===== src/rtl/vga_sync_rx.sv =====
// vga_sync_rx: recovers x/y and timing lock from a 640x480@60 hsync/vsync stream.
// Define VGA_RX_STATS_EN to add the frame_cnt/err_cnt statistics outputs.
module vga_sync_rx #(
    parameter int H_DISPLAY   = 640,
    parameter int H_FP        = 16,
    parameter int H_SYNC      = 96,
    parameter int H_BP        = 48,
    parameter int V_DISPLAY   = 480,
    parameter int V_FP        = 10,
    parameter int V_SYNC      = 2,
    parameter int V_BP        = 33,
    parameter int LOCK_FRAMES = 2
) (
    input  logic        clk,
    input  logic        reset,
    input  logic        p_tick,
    input  logic        hsync,
    input  logic        vsync,
    output logic [9:0]  x,
    output logic [9:0]  y,
    output logic        video_on,
    output logic        locked,
`ifdef VGA_RX_STATS_EN
    output logic [15:0] frame_cnt,
    output logic [7:0]  err_cnt,
`endif
    output logic        err
);

    localparam int H_TOTAL = H_DISPLAY + H_FP + H_SYNC + H_BP;
    localparam int V_TOTAL = V_DISPLAY + V_FP + V_SYNC + V_BP;

    localparam logic [9:0]  X_HS     = 10'(H_DISPLAY + H_FP);
    localparam logic [9:0]  X_MAX    = 10'(H_TOTAL - 1);
    localparam logic [9:0]  X_VIS    = 10'(H_DISPLAY);
    localparam logic [9:0]  Y_VS     = 10'(V_DISPLAY + V_FP);
    localparam logic [9:0]  Y_MAX    = 10'(V_TOTAL - 1);
    localparam logic [9:0]  Y_VIS    = 10'(V_DISPLAY);
    localparam logic [10:0] LEN_GOOD = 11'(H_TOTAL);
    localparam logic [10:0] LEN_TMO  = 11'(2 * H_TOTAL - 1);
    localparam logic [9:0]  CNT_GOOD = 10'(V_TOTAL);
    localparam logic [3:0]  LOCK_N   = 4'(LOCK_FRAMES);

    typedef enum logic [1:0] {
        SEARCH,
        ACQUIRE,
        LOCKED
    } state_t;

    state_t      state, state_n;
    logic [3:0]  good_frames, good_n;
    logic        skip_chk, skip_n;
    logic        viol;

    logic        hsync_q, vs_last;
    logic [10:0] line_len;
    logic [9:0]  line_cnt;
    logic [9:0]  x_n, y_n;
    logic        err_n, locked_n, video_n;

    logic hs_fall, vs_fall, line_bad, frame_bad, timeout;

    assign hs_fall   = p_tick && hsync_q && !hsync;
    assign vs_fall   = hs_fall && vs_last && !vsync;
    assign line_bad  = hs_fall && (line_len != LEN_GOOD);
    assign frame_bad = vs_fall && (line_cnt != CNT_GOOD);
    // a missing hsync is declared once the meter would reach two full lines
    assign timeout   = p_tick && !hs_fall && (line_len == LEN_TMO);

    always_ff @(posedge clk) begin
        if (!reset) begin
            state       <= SEARCH;
            good_frames <= '0;
            skip_chk    <= 1'b0;
        end else begin
            state       <= state_n;
            good_frames <= good_n;
            skip_chk    <= skip_n;
        end
    end

    always_comb begin
        state_n = state;
        good_n  = good_frames;
        skip_n  = skip_chk && !hs_fall;
        viol    = 1'b0;
        unique case (state)
            SEARCH: begin
                if (vs_fall) begin
                    state_n = ACQUIRE;
                    good_n  = '0;
                    skip_n  = 1'b1;
                end
            end
            ACQUIRE: begin
                // the line meter is not aligned until one full line has passed
                if (line_bad && !skip_chk) begin
                    viol    = 1'b1;
                    state_n = SEARCH;
                end else if (frame_bad) begin
                    viol   = 1'b1;
                    good_n = '0;
                end else if (vs_fall) begin
                    good_n = good_frames + 4'd1;
                    if (good_n == LOCK_N) begin
                        state_n = LOCKED;
                    end
                end else if (timeout) begin
                    viol    = 1'b1;
                    state_n = SEARCH;
                end
            end
            LOCKED: begin
                if (line_bad || frame_bad || timeout) begin
                    viol    = 1'b1;
                    state_n = SEARCH;
                end
            end
            default: state_n = SEARCH;
        endcase
    end

    always_comb begin
        x_n = x;
        y_n = y;
        if (p_tick) begin
            if (hs_fall) begin
                x_n = X_HS;
            end else if (x == X_MAX) begin
                x_n = '0;
            end else begin
                x_n = x + 10'd1;
            end
            if (vs_fall) begin
                y_n = Y_VS;
            end else if (!hs_fall && (x == X_MAX)) begin
                y_n = (y == Y_MAX) ? 10'd0 : y + 10'd1;
            end
        end
    end

    always_comb begin
        err_n    = viol;
        locked_n = (state_n == LOCKED);
        video_n  = locked_n && (x_n < X_VIS) && (y_n < Y_VIS);
    end

    always_ff @(posedge clk) begin
        if (!reset) begin
            hsync_q  <= 1'b1;
            vs_last  <= 1'b1;
            line_len <= '0;
            line_cnt <= '0;
            x        <= '0;
            y        <= '0;
            err      <= 1'b0;
            locked   <= 1'b0;
            video_on <= 1'b0;
        end else begin
            x        <= x_n;
            y        <= y_n;
            err      <= err_n;
            locked   <= locked_n;
            video_on <= video_n;
            if (p_tick) begin
                hsync_q <= hsync;
                if (hs_fall) begin
                    line_len <= 11'd1;
                end else if (line_len != 11'h7FF) begin
                    line_len <= line_len + 11'd1;
                end
            end
            if (hs_fall) begin
                vs_last <= vsync;
                if (vs_fall) begin
                    line_cnt <= 10'd1;
                end else if (line_cnt != 10'h3FF) begin
                    line_cnt <= line_cnt + 10'd1;
                end
            end
        end
    end

`ifdef VGA_RX_STATS_EN
    logic count_frame;

    assign count_frame = vs_fall && (state == LOCKED) && (state_n == LOCKED);

    always_ff @(posedge clk) begin
        if (!reset) begin
            frame_cnt <= '0;
            err_cnt   <= '0;
        end else begin
            if (count_frame) begin
                frame_cnt <= frame_cnt + 16'd1;
            end
            if (viol && (err_cnt != 8'hFF)) begin
                err_cnt <= err_cnt + 8'd1;
            end
        end
    end
`endif

endmodule


===== config.mk =====
export PLATFORM = ihp-sg13g2
export DESIGN_NAME = vga_sync_rx
export DESIGN_NICKNAME = d
export VERILOG_FILES = /design/src/rtl/vga_sync_rx.sv
export SDC_FILE = /design/constraint.sdc
export NUM_CORES = 1
export LEC_CHECK = 0
export ABC_AREA = 1
export BUFFER_PORTS_ARGS = -buffer_cell sg13g2_buf_4
export CELL_PAD_IN_SITES_DETAIL_PLACEMENT = 2
export CELL_PAD_IN_SITES_GLOBAL_PLACEMENT = 2
export CORE_MARGIN = 35
export CORE_UTILIZATION = 34
export CTS_CLUSTER_DIAMETER = 80
export CTS_CLUSTER_SIZE = 7
export DETAILED_ROUTE_END_ITERATION = 8
export GPL_ROUTABILITY_DRIVEN = 1
export PLACE_DENSITY = 0.85
export SYNTH_ARGS = -nofsm -noshare
export SYNTH_HDL_FRONTEND = slang
export SYNTH_SLANG_ARGS = --single-unit

===== constraint.sdc =====
create_clock -name clk -period 1.1 [get_ports clk]
set_input_delay 0.055 -clock clk [delete_from_list [all_inputs] [get_ports clk]]
set_output_delay 0.055 -clock clk [all_outputs]
set_load 0.02 [all_outputs]

==> results of run 1 <==
## worst register-to-register path, stage by stage, from the launching register on
cell and delay, ns:
dfrbpq_2 0.22, inv_1 0.08, nor2_2 0.09, nand3_1 0.15, nor2_2 0.12, nand3_1 0.12
buf_2 0.11, nor2b_2 0.05, xnor2_1 0.16, nor2_2 0.07, nor2_2 0.09, nand2_2 0.06
nor2_2 0.05
## worst paths after layout
| path | from | end | cells past startpoint |
|---|---|---|---|
| setup / recovery | x[8]$_SDFF_PN0_ | video_on$_SDFF_PN0_ | 12 |
| hold reg to reg | line_len[6]$_SDFFE_PN0P_ | line_len[6]$_SDFFE_PN0P_ | 2 |
| setup reg to reg | x[8]$_SDFF_PN0_ | video_on$_SDFF_PN0_ | 12 |
| hold / removal | reset | good_frames[0]$_SDFFE_PN0P_ | 3 |
## cell families (layout without fill, tap and decap cells)
family                 Yosys count  count (layout)  share of synthesized area
AO/OA/AOI/OAI                   57              57                      0.107
XOR/XNOR                         7               7                     0.0193
flip-flops                      52              52                      0.483
other                            1              52                    0.00138
buffers and inverters           56             278                     0.0681
AND/OR/NAND/NOR                204             204                      0.322
## cell usage in the layout (no fill, tap or decap), types with 5 or more instances in the layout
cell / count
inv_1: 35
nand2_1: 26
buf_8: 15
dfrbpq_2: 27
buf_4: 42
nand2_2: 44
nand3_1: 18
nor2_1: 17
buf_1: 127
inv_2: 15
o21ai_1: 11
xnor2_1: 5
a21oi_1: 10
nor3_2: 18
tiehi: 52
a21oi_2: 28
dfrbpq_1: 25
nor2_2: 50
nor2b_2: 8
buf_2: 39
## per-stage QoR
stage	hold slack, ns	instance area (µm²)	power (mW)	setup TNS (ns)	instances
after floorplan	0.138	5700	2.81	-0.0653	428
after global placement	0.261	6880	2.94	-1.89	565
after detailed placement	0.269	6880	2.96	-4.91	565
after CTS	0.00996	7840	3.87	-4.12	633
after global routing	-0.00200	8540	4.18	-14.13	650
final	0.0168	8540	4.08	-10.58	650
## registers in the layout, summed over array words and instances (netlist names), 4 cells and up
| register | cells |
|---|---|
| x | 10 |
| line_cnt | 10 |
| good_frames | 4 |
| line_len | 11 |
| y | 10 |
## power groups by stage
stage / combinational (mW) / clock [mW] / sequential, mW
after floorplan: 0.141 / 0 / 2.67
after global placement: 0.286 / 0 / 2.66
after detailed placement: 0.300 / 0 / 2.66
after CTS: 0.388 / 0.858 / 2.62
after global routing: 0.559 / 1.00 / 2.62
final: 0.525 / 0.933 / 2.63
## layout make-up
| type | count | area (µm²) |
|---|---|---|
| Clock buffer | 12 | 152 |
| Clock inverter | 4 | 21.8 |
| Fill cell | 946 | 6500 |
| Inverter | 50 | 321 |
| Multi-Input combinational cell | 268 | 2940 |
| Sequential cell | 52 | 2600 |
| Tie cell | 52 | 377 |
| Timing Repair Buffer | 212 | 2130 |
## synth_stat cells, drive strengths merged, types with 2 or more instances
| library cell | n | area, µm² |
|---|---|---|
| a21oi | 38 | 361 |
| a221oi | 4 | 58.1 |
| a22oi | 4 | 43.4 |
| buf | 6 | 74.4 |
| dfrbpq | 52 | 2550 |
| inv | 50 | 285 |
| nand2 | 70 | 530 |
| nand2b | 4 | 36.3 |
| nand3 | 18 | 163 |
| nand3b | 3 | 38.1 |
| nand4 | 4 | 43.5 |
| nor2 | 67 | 512 |
| nor2b | 12 | 112 |
| nor3 | 22 | 221 |
| nor4 | 2 | 21.8 |
| o21ai | 11 | 99.8 |
| xnor2 | 5 | 72.6 |
| xor2 | 2 | 29.0 |
## layer usage
metal | track usage | wire (µm) | vias up
Metal5 | 0 | 0 | -
Metal4 | 0.00741 | 1530 | 0
Metal3 | 0.102 | 10100 | 180
Metal2 | 0.204 | 14300 | 2122
Metal1 | - | - | 1757
## repair_timing
item | in CTS | in global routing
setup endpoints to repair | 46 | 47
pin swaps | 48 | 64
setup buffers | 60 | 34
gates resized for setup | 97 | 129
==> metrics.md, run 1 <==
| Metric | Value |
|---|---|
| Outcome | complete, but fails checks |
| Violated checks | negative setup slack |
| Vias in the first global route | 4,127 |
| Max-cap violations | 0 |
| Nets@finish | 650 |
| Worst slew pin tran | 0.230 ns |
| Top-Level Pins | 28 |
| Via count | just over 4,000 |
| Root Buffer | buf_4 |
| Setup slack, reg-to-reg | -0.40 ns |
| CP max FO | 2 |
| Setup crit end kind | register |
| Skew-Pair Late Insertion Delay | 0.27 ns |
| Data arrival, critical path | 1.65 ns |
| Worst-path clk slew | 0.07 ns |
| Syn. warnings | 1 |
| CP required | 1.25 ns |
| Via-per-instance ratio | 6.24 |
| TritonCTS Buffers | 9 |
| Global-route usage over all layers | 0.0752 |
| # diodes | 0 |
| Synth-to-Final Area Change | 61.7% |
| Relative slew slack | 0.908 |
| Pins over their fanout limit | 0 |
| Final period util | 1.36 |
| IO buf count | 27 |
| Comb power frac | 0.129 |
| Clock Tree Buf Depth | 2 |
| Routed wire length | 26.0 mm |
| Delay of the slowest critical-path stage | 0.22 ns |
| Fin worst setup slack | -0.397 ns |
| CP cell instances | inv_1 > nor2_2 > nand3_1 > nor2_2 > nand3_1 > buf_2 > nor2b_2 > xnor2_1 > nor2_2 > nor2_2 > nand2_2 > nor2_2 |
| Clock Skew | approximately 0.014 ns |
| # rows | 32 |
| Starting Density | 0.351 |
| Worst slack at placement | -0.325 ns |
| Sw Pwr | 0.943 mW |
| Syn Area/Cell | about 14 µm² |
| Iter 0 DRT Violations | 282 |
| Register bit total from synthesis | 52 |
| Unrepaired setup endpoints after global routing | true |
| Core Footprint | 15,000 µm² |
| Routed length per instance | 40.0 µm |
| Hold-fix buffers at CTS | 0 |
| Critical path class | reg2reg |
| Synth cell types | 30 |
| Post-Syn Instances | 377 |
| Share of layout cells above drive strength 1 | 0.452 |
| Seq pwr share | 0.643 |
| Most common flop cell mapped by yosys | dfrbpq_1 |
| DRC Markers | 0 |
| Layout Utilization | 0.568 |
| Die height | 195 µm |
| Largest net degree at the start of global routing | 9 |
| Leak Pwr | 453 nW |
| Drt first pass iters | 4 |
| Final Hold Viols | 0 |
| # H-tree levels | 3 |
| Buf/Inv on CP | 2 |
| ANT nets after route | 0 |
| Hpwl dp | 11.2 mm |
| Tap cells | 0 |
| Clk sink count | 52 |
| Setup violations, final | 47 |
| Sw Ratio | 0.231 |
| Worst min path class | in2reg |
| Most frequent CP cell | nor2_2 |
| Min cycle time layout | 1.50 ns |
| Clock power frac | 0.228 |
| Die width | 195 µm |
| CTS tree | built |
| Sequential area share after synthesis | 0.483 |
| Max Clk Rate | 668 MHz |
| Slew Limit Fails | 0 |
| Cell at the slowest stage of the critical path | dfrbpq_2 |
| Pwr dens | 478 nW/µm² |
| Internal Pwr Total | 3.14 mW |
| Syn Std Cell Area | approximately 5300 µm² |
| Total gr overflow | 0 |
| Initial antenna violation count | 0 |
| Max VDD drop | roughly 14,000 µV |
| Critical Path Source Type | register |
| Gpl congestion | 0.498 |
| Cell family with most CP delay | simple AND/OR/NAND/NOR gates |
| First-pass GRT wire length | 32.7 mm |
| Die area | 37,900 µm² |
Power figures use the tool's default switching activity.
==> run 2, diff against run 1 <==
==> constraint.sdc (replaced) <==
create_clock -name clk -period 1.1 [get_ports clk]
set_input_delay 0.055 -clock clk [delete_from_list [all_inputs] [get_ports clk]]
set_output_delay 0.055 -clock clk [all_outputs]
set_load 0.1 [all_outputs]
==> run 2 against run 1 <==
Effect of this change: the flow still finishes with violations (negative setup slack); critical path depth unchanged; fmax shrank 0.38%; combinational power rose by 8.8%; largest power group unchanged; highest routed layer unchanged.
==> metrics.md, run 2 (synthesized netlist as in run 1, its figures left out) <==
| Metric | Value |
|---|---|
| Delay of the slowest critical-path stage | 0.23 ns (about the same) |
| CP cell instances | nand2_2 > nor3_2 > nand2_2 > nor2_2 > nand2_2 > nor3_2 > a21oi_2 > buf_1 > buf_1 > nor2_2 > nor2_2 > nor2_1 |
| Worst slew pin tran | 0.258 ns (+0.0277 ns) |
| Via count | 3,951 (-2.7%) |
| Largest register FFs | 11 (unchanged) |
| CP max FO | 3 (+1) |
| Gpl congestion | 0.490 (-1.6%) |
| Routed length per instance | 35.7 µm (-11%) |
| FF-to-FF path depth | 12 (unchanged) |
| Total gr overflow | 0 (unchanged) |
| DRT Metal2 WL | 13.9 mm (-2.8%) |
| Clk sink count | 52 (unchanged) |
| ANT nets after route | 0 (unchanged) |
| Slew Limit Fails | 0 (unchanged) |
| Layout Utilization | 0.567 (about the same) |
| Max-cap violations | 0 (unchanged) |
| DRC Markers | 0 (unchanged) |
| Max VDD drop | 15,800 µV (+15%) |
| Nets@finish | 659 (+1.4%) |
| Sw Pwr | 0.908 mW (-3.7%) |
| Cell family with most CP delay | simple AND/OR/NAND/NOR gates |
| Relative slew slack | 0.897 (-0.0110) |
| Core Footprint | 15,000 µm² (unchanged) |
| CP required | 1.21 ns (-0.04 ns) |
| Worst slack at placement | -0.221 ns (+0.104 ns) |
| Setup crit end kind | register |
| TritonCTS Buffers | 9 (unchanged) |
| Starting Density | 0.351 (unchanged) |
| IO buf count | 27 (unchanged) |
| Metal4 wire len | 1.05 mm (-32%) |
| Die width | 195 µm (unchanged) |
| Critical path class | reg2reg |
| Pins over their fanout limit | 0 (unchanged) |
| Worst-path clk slew | 0.06 ns (about the same) |
| Reg2reg start | line_len[0]$_SDFFE_PN0P_ |
| Final period util | 1.37 (+0.00520) |
| Leak Pwr | 454 nW (about the same) |
| Iter 0 DRT Violations | 255 (-9.6%) |
| Max Clk Rate | 665 MHz (-0.38%) |
| Placed Cells | 569 (+0.71%) |
| CP Depth | 12 (unchanged) |
| Largest net degree at the start of global routing | 9 (unchanged) |
| Fin cells | 658 (+1.2%) |
| Hold wc startpoint | hsync |
| Root Buffer | buf_4 |
| Cell at the slowest stage of the critical path | dfrbpq_2 |
| Tap cells | 0 (unchanged) |
| Fin worst setup slack | -0.403 ns (-0.00571 ns) |
| Drt first pass iters | 4 (unchanged) |
| Final Power | 4.05 mW (-0.91%) |
| Reg with most FFs | line_len |
| Comb power frac | 0.141 (+0.012) |
| Hold Path End | hsync_q$_SDFFE_PN1P_ |
| # rows | 32 (unchanged) |
| Pwr dens | 474 nW/µm² (-0.82%) |
| Unrepaired setup endpoints after global routing | true |
| Worst min path class | in2reg |
| Min cycle time layout | 1.50 ns (+0.00571 ns) |
| Hold Crit Depth | 4 (+1) |
| Via-per-instance ratio | 6.00 (-3.8%) |
| Violated checks | negative setup slack |
| Buf/Inv on CP | 2 (unchanged) |
| Routed wire length | 23.5 mm (-9.7%) |
| Most common cell after layout, fill and taps aside | buf_1 |
| WL Metal3 | 8.50 mm (-16%) |
| Seq pwr share | 0.650 (+0.007) |
| Clock power frac | 0.209 (-0.019) |
| Die height | 195 µm (unchanged) |
| Share of layout cells above drive strength 1 | 0.401 (-0.0511) |
| First-pass GRT wire length | 30.9 mm (-5.4%) |
| Setup violations, final | 46 (-2.1%) |
| Data arrival, critical path | 1.61 ns (-0.04 ns) |
| Initial antenna violation count | 0 (unchanged) |
| Clock Tree Buf Depth | 2 (unchanged) |
| Critical Path Source Type | register |
| Vias in the first global route | 4,001 (-3.1%) |
| RR Endpoint | line_len[0]$_SDFFE_PN0P_ |
| Clock Skew | 0.0130 ns (-0.000653 ns) |
| Top-Level Pins | 28 (unchanged) |
| Global-route usage over all layers | 0.0699 (-0.00531) |
| # diodes | 0 (unchanged) |
| Outcome | complete, but fails checks |
| Setup slack, reg-to-reg | -0.40 ns (about the same) |
| CTS tree | built |
| Commonest non-fill, non-tap cells in the layout | buf_1 (151), tiehi (52), nor2_2 (51) |
| Internal Pwr Total | 3.14 mW (about the same) |
| Hpwl dp | 11.4 mm (+1.9%) |
| # H-tree levels | 3 (unchanged) |
| Skew-Pair Late Insertion Delay | 0.25 ns (-0.02 ns) |
| Final Hold Viols | 0 (unchanged) |
| TNS Setup | -10.93 ns (-0.348 ns) |
| Die area | 37,900 µm² (unchanged) |
| Sw Ratio | 0.224 (-0.00650) |
| Synth-to-Final Area Change | 61.6% (about the same) |
[run 2: worst max-delay path by stage]
stage / start / end / slack [ns]
floorplan: x[0]$_SDFFE_PN0P_ / video_on$_SDFF_PN0_ / -0.23
global placement: x[0]$_SDFFE_PN0P_ / video_on$_SDFF_PN0_ / -0.18
detailed placement: x[0]$_SDFFE_PN0P_ / video_on$_SDFF_PN0_ / -0.22
CTS: x[1]$_SDFFE_PN0P_ / video_on$_SDFF_PN0_ / -0.20
global route: y[0]$_SDFFE_PN0P_ / y[9]$_SDFF_PN0_ / -0.48
finish: line_len[0]$_SDFFE_PN0P_ / line_len[0]$_SDFFE_PN0P_ / -0.40
[run 2: layer usage]
metal,global-route usage,vias to the layer above,share of wire
Metal5,0,-,0
Metal3,0.0870,149,0.36
Metal2,0.205,2025,0.59
Metal1,-,1777,-
Metal4,0,0,0.045
[run 2: layout make-up]
cell class / instances / area (µm²)
inverter: 50 / 327
tie: 52 / 377
clock inverter: 4 / 21.8
timing repair buffer: 221 / 2170
sequential: 52 / 2590
multi-input combinational: 268 / 2900
fill: 948 / 6510
clock buffer: 11 / 145
[run 2: metrics by stage]
| stage | instance area (µm²) | hold slack [ns] |
|---|---|---|
| final | 8530 | 0.142 |
| after global routing | 8530 | 0.137 |
| after CTS | 8000 | 0.0740 |
| after detailed placement | 6910 | 0.262 |
| after global placement | 6910 | 0.257 |
| after floorplan | 5700 | 0.138 |
[run 2: repair_timing]
item                                    in CTS  in global routing
gates resized for setup                    105                 95
endpoints found under the setup margin      43                 50
setup buffers                               71                 39
pin swaps                                   42                 56
hold buffers                                 1                  0
endpoints found under the hold margin        1                  0
[run 2: power by group through the flow]
stage / clock network (mW) / logic, mW / registers [mW]
CTS: 0.823 / 0.452 / 2.62
finish: 0.847 / 0.571 / 2.63
global route: 0.921 / 0.608 / 2.63
detailed placement: 0 / 0.374 / 2.66
floorplan: 0 / 0.141 / 2.74
global placement: 0 / 0.358 / 2.66
[run 2: worst register-to-register path: cells and delay by family (launching register included)]
| family | cells | stage delay (ns) |
|---|---|---|
| AND/OR/NAND/NOR | 9 | 0.84 |
| flip-flops | 1 | 0.23 |
| AO/OA/AOI/OAI | 1 | 0.13 |
| buffers and inverters | 2 | 0.17 |
==> run 3, diff against run 2 <==
--- a/config.mk
+++ b/config.mk
@@ -9,13 +9,14 @@
 export BUFFER_PORTS_ARGS = -buffer_cell sg13g2_buf_4
 export CELL_PAD_IN_SITES_DETAIL_PLACEMENT = 2
 export CELL_PAD_IN_SITES_GLOBAL_PLACEMENT = 2
+export CORE_ASPECT_RATIO = 1.25
 export CORE_MARGIN = 35
-export CORE_UTILIZATION = 34
+export CORE_UTILIZATION = 38
 export CTS_CLUSTER_DIAMETER = 80
 export CTS_CLUSTER_SIZE = 7
 export DETAILED_ROUTE_END_ITERATION = 8
 export GPL_ROUTABILITY_DRIVEN = 1
-export PLACE_DENSITY = 0.85
+export PLACE_DENSITY = 0.89
 export SYNTH_ARGS = -nofsm -noshare
 export SYNTH_HDL_FRONTEND = slang
 export SYNTH_SLANG_ARGS = --single-unit
==> constraint.sdc (replaced) <==
create_clock -name clk -period 1.51 [get_ports clk]
set_input_delay 0.0755 -clock clk [delete_from_list [all_inputs] [get_ports clk]]
set_output_delay 0.0755 -clock clk [all_outputs]
set_load 0.1 [all_outputs]
==> run 3 against run 2 <==
Effect of this change: the flow now finishes without violations; core utilization shrank 10 points; via count shrank 31%; die area shrank 6.5%; routed wire length shrank 48%; worst setup slack gained 0.46 ns.
==> metrics.md, run 3 (synthesized netlist as in run 1, its figures left out) <==
| Metric | Value |
|---|---|
| # rows | 34 (+6.3%) |
| Pwr dens | 432 nW/µm² (-9.0%) |
| Number of fill cells in the layout | 941 (-0.74%) |
| # diodes | 0 (unchanged) |
| Worst-path clk slew | 0.06 ns (about the same) |
| Die height | 202 µm (+3.7%) |
| Routed wire length | 12.2 mm (-48%) |
| Comb power frac | 0.085 (-0.056) |
| Nets@finish | 485 (-26%) |
| Via-per-instance ratio | 5.59 (-6.9%) |
| Critical path class | reg2reg |
| Most common cell after layout, fill and taps aside | nand2_1 |
| Relative slew slack | 0.900 (+0.00325) |
| Vias in the first global route | 2,873 (-28%) |
| Die width | 175 µm (-9.9%) |
| Largest net degree at the start of global routing | 9 (unchanged) |
| Gpl congestion | 0.475 (-3.2%) |
| Setup violations, final | 0 (-100%) |
| Worst slack at placement | 0.0974 ns (+0.318 ns) |
| Commonest non-fill, non-tap cells in the layout | nand2_1 (63), nor2_1 (60), tiehi (52) |
| Starting Density | 0.391 (+0.0397) |
| Clock Skew | 0.0124 ns (-0.000605 ns) |
| Global-route usage over all layers | 0.0468 (-0.0231) |
| Hold wc startpoint | reset |
| Sw Pwr | 0.526 mW (-42%) |
| TritonCTS Buffers | 9 (unchanged) |
| Outcome | completed |
| Root Buffer | buf_4 |
| Clock power frac | 0.214 (+0.005) |
| Reg with most FFs | line_len |
| Leak Pwr | 455 nW (+0.35%) |
| Largest register FFs | 11 (unchanged) |
| Final period util | 0.959 (-0.407) |
| Max Clk Rate | 690 MHz (+3.7%) |
| Worst slew pin tran | 0.250 ns (-0.00815 ns) |
| Max-cap violations | 0 (unchanged) |
| Crit path from | x[1]$_SDFFE_PN0P_ |
| Hold-fix buffers at CTS | 0 (-1) |
| Internal Pwr Total | 2.20 mW (-30%) |
| ANT nets after route | 0 (unchanged) |
| Clk sink count | 52 (unchanged) |
| Min cycle time layout | 1.45 ns (-0.0539 ns) |
| Hpwl dp | 9.31 mm (-18%) |
| # H-tree levels | 3 (unchanged) |
| Data arrival, critical path | 1.56 ns (-0.05 ns) |
| Via count | 2,710 (-31%) |
| CTS tree | built |
| Final Power | 2.73 mW (-33%) |
| Drt first pass iters | 4 (unchanged) |
| Sw Ratio | 0.193 (-0.0315) |
| Die area | 35,400 µm² (-6.5%) |
| Total gr overflow | 0 (unchanged) |
| Reg2reg start | x[1]$_SDFFE_PN0P_ |
| Pins over their fanout limit | 0 (unchanged) |
| Tap cells | 0 (unchanged) |
| Critical Path Source Type | register |
| Routed length per instance | 25.2 µm (-29%) |
| TNS Setup | 0 ns (+10.93 ns) |
| CP required | 1.62 ns (+0.41 ns) |
| First-pass GRT wire length | 19.3 mm (-38%) |
| Worst min path class | in2reg |
| Skew-Pair Late Insertion Delay | 0.24 ns (about the same) |
| CP max FO | 5 (+2) |
| Setup crit end kind | register |
| Fin worst setup slack | 0.0612 ns (+0.464 ns) |
| Iter 0 DRT Violations | 115 (-55%) |
| Max VDD drop | 4310 µV (-73%) |
| IO buf count | 27 (unchanged) |
| Slew Limit Fails | 0 (unchanged) |
| Clock Tree Buf Depth | 2 (unchanged) |
| Seq pwr share | 0.701 (+0.051) |
| Initial antenna violation count | 0 (unchanged) |
| Synth-to-Final Area Change | 19.7% |
| Share of layout cells above drive strength 1 | 0.146 (-0.255) |
| Unrepaired setup endpoints after global routing | true |
| Top-Level Pins | 28 (unchanged) |
| DRC Markers | 0 (unchanged) |
| Core Footprint | 13,500 µm² (-10%) |
| Final Hold Viols | 0 (unchanged) |
run 3: stage by stage:
step	utilization	hold slack (ns)	std cells	instance area, µm²
3_5_place_dp	0.449	0.286	462	6070
5_1_grt	0.468	0.00354	485	6320
4_1_cts	0.462	0.0184	478	6240
3_3_place_gp	0.449	0.276	462	6070
2_1_floorplan	-	0.159	428	5660
6_report	0.468	0.0285	485	6320
run 3: routing by layer:
layer,part of all wire,routed length [µm],track usage,up-vias
Metal2,0.63,7700,0.135,1255
Metal1,-,-,-,1423
Metal4,0.014,170,0,0
Metal3,0.36,4350,0.0603,32
Metal5,0,0,0,-
run 3: cell type report:
type	instances	area, µm²	share of cell area
flip-flops and latches	52	2550	0.404
multi-input cells	268	2370	0.375
repair buffers	47	553	0.0876
tie cells	52	377	0.0597
inverters	50	287	0.0454
clock buffers	12	152	0.0241
clock inverters	4	21.8	0.00345
run 3: worst paths after layout:
check                                                 to  cells after the start  slack [ns]
worst min register to register  line_len[4]$_SDFFE_PN0P_                      2        0.29
worst min-delay path                   y[0]$_SDFFE_PN0P_                      3        0.03
worst max register to register       video_on$_SDFF_PN0_                     10        0.06
worst max-delay path                 video_on$_SDFF_PN0_                     10        0.06
run 3: critical path: stages (launching register included):
cell and delay, ns:
dfrbpq_2 0.23, nand3_1 0.17, nor2_2 0.11, nand3_1 0.19, nor3_2 0.17, nand3_1 0.14
nand2_1 0.09, nand2_1 0.07, nand2_1 0.05, nor2_1 0.04, nor2_1 0.06
run 3: timing repair:
action / CTS / global route
setup endpoints to repair: 0 / 7
gates resized for setup: 0 / 4
setup buffers: 0 / 7
run 3: power groups by stage:
stage / clock network [mW] / logic, mW / registers [mW]
after floorplan: 0 / 0.103 / 1.99
after global placement: 0 / 0.220 / 1.94
after detailed placement: 0 / 0.228 / 1.94
after CTS: 0.606 / 0.230 / 1.91
after global routing: 0.655 / 0.257 / 1.91
final: 0.584 / 0.233 / 1.91
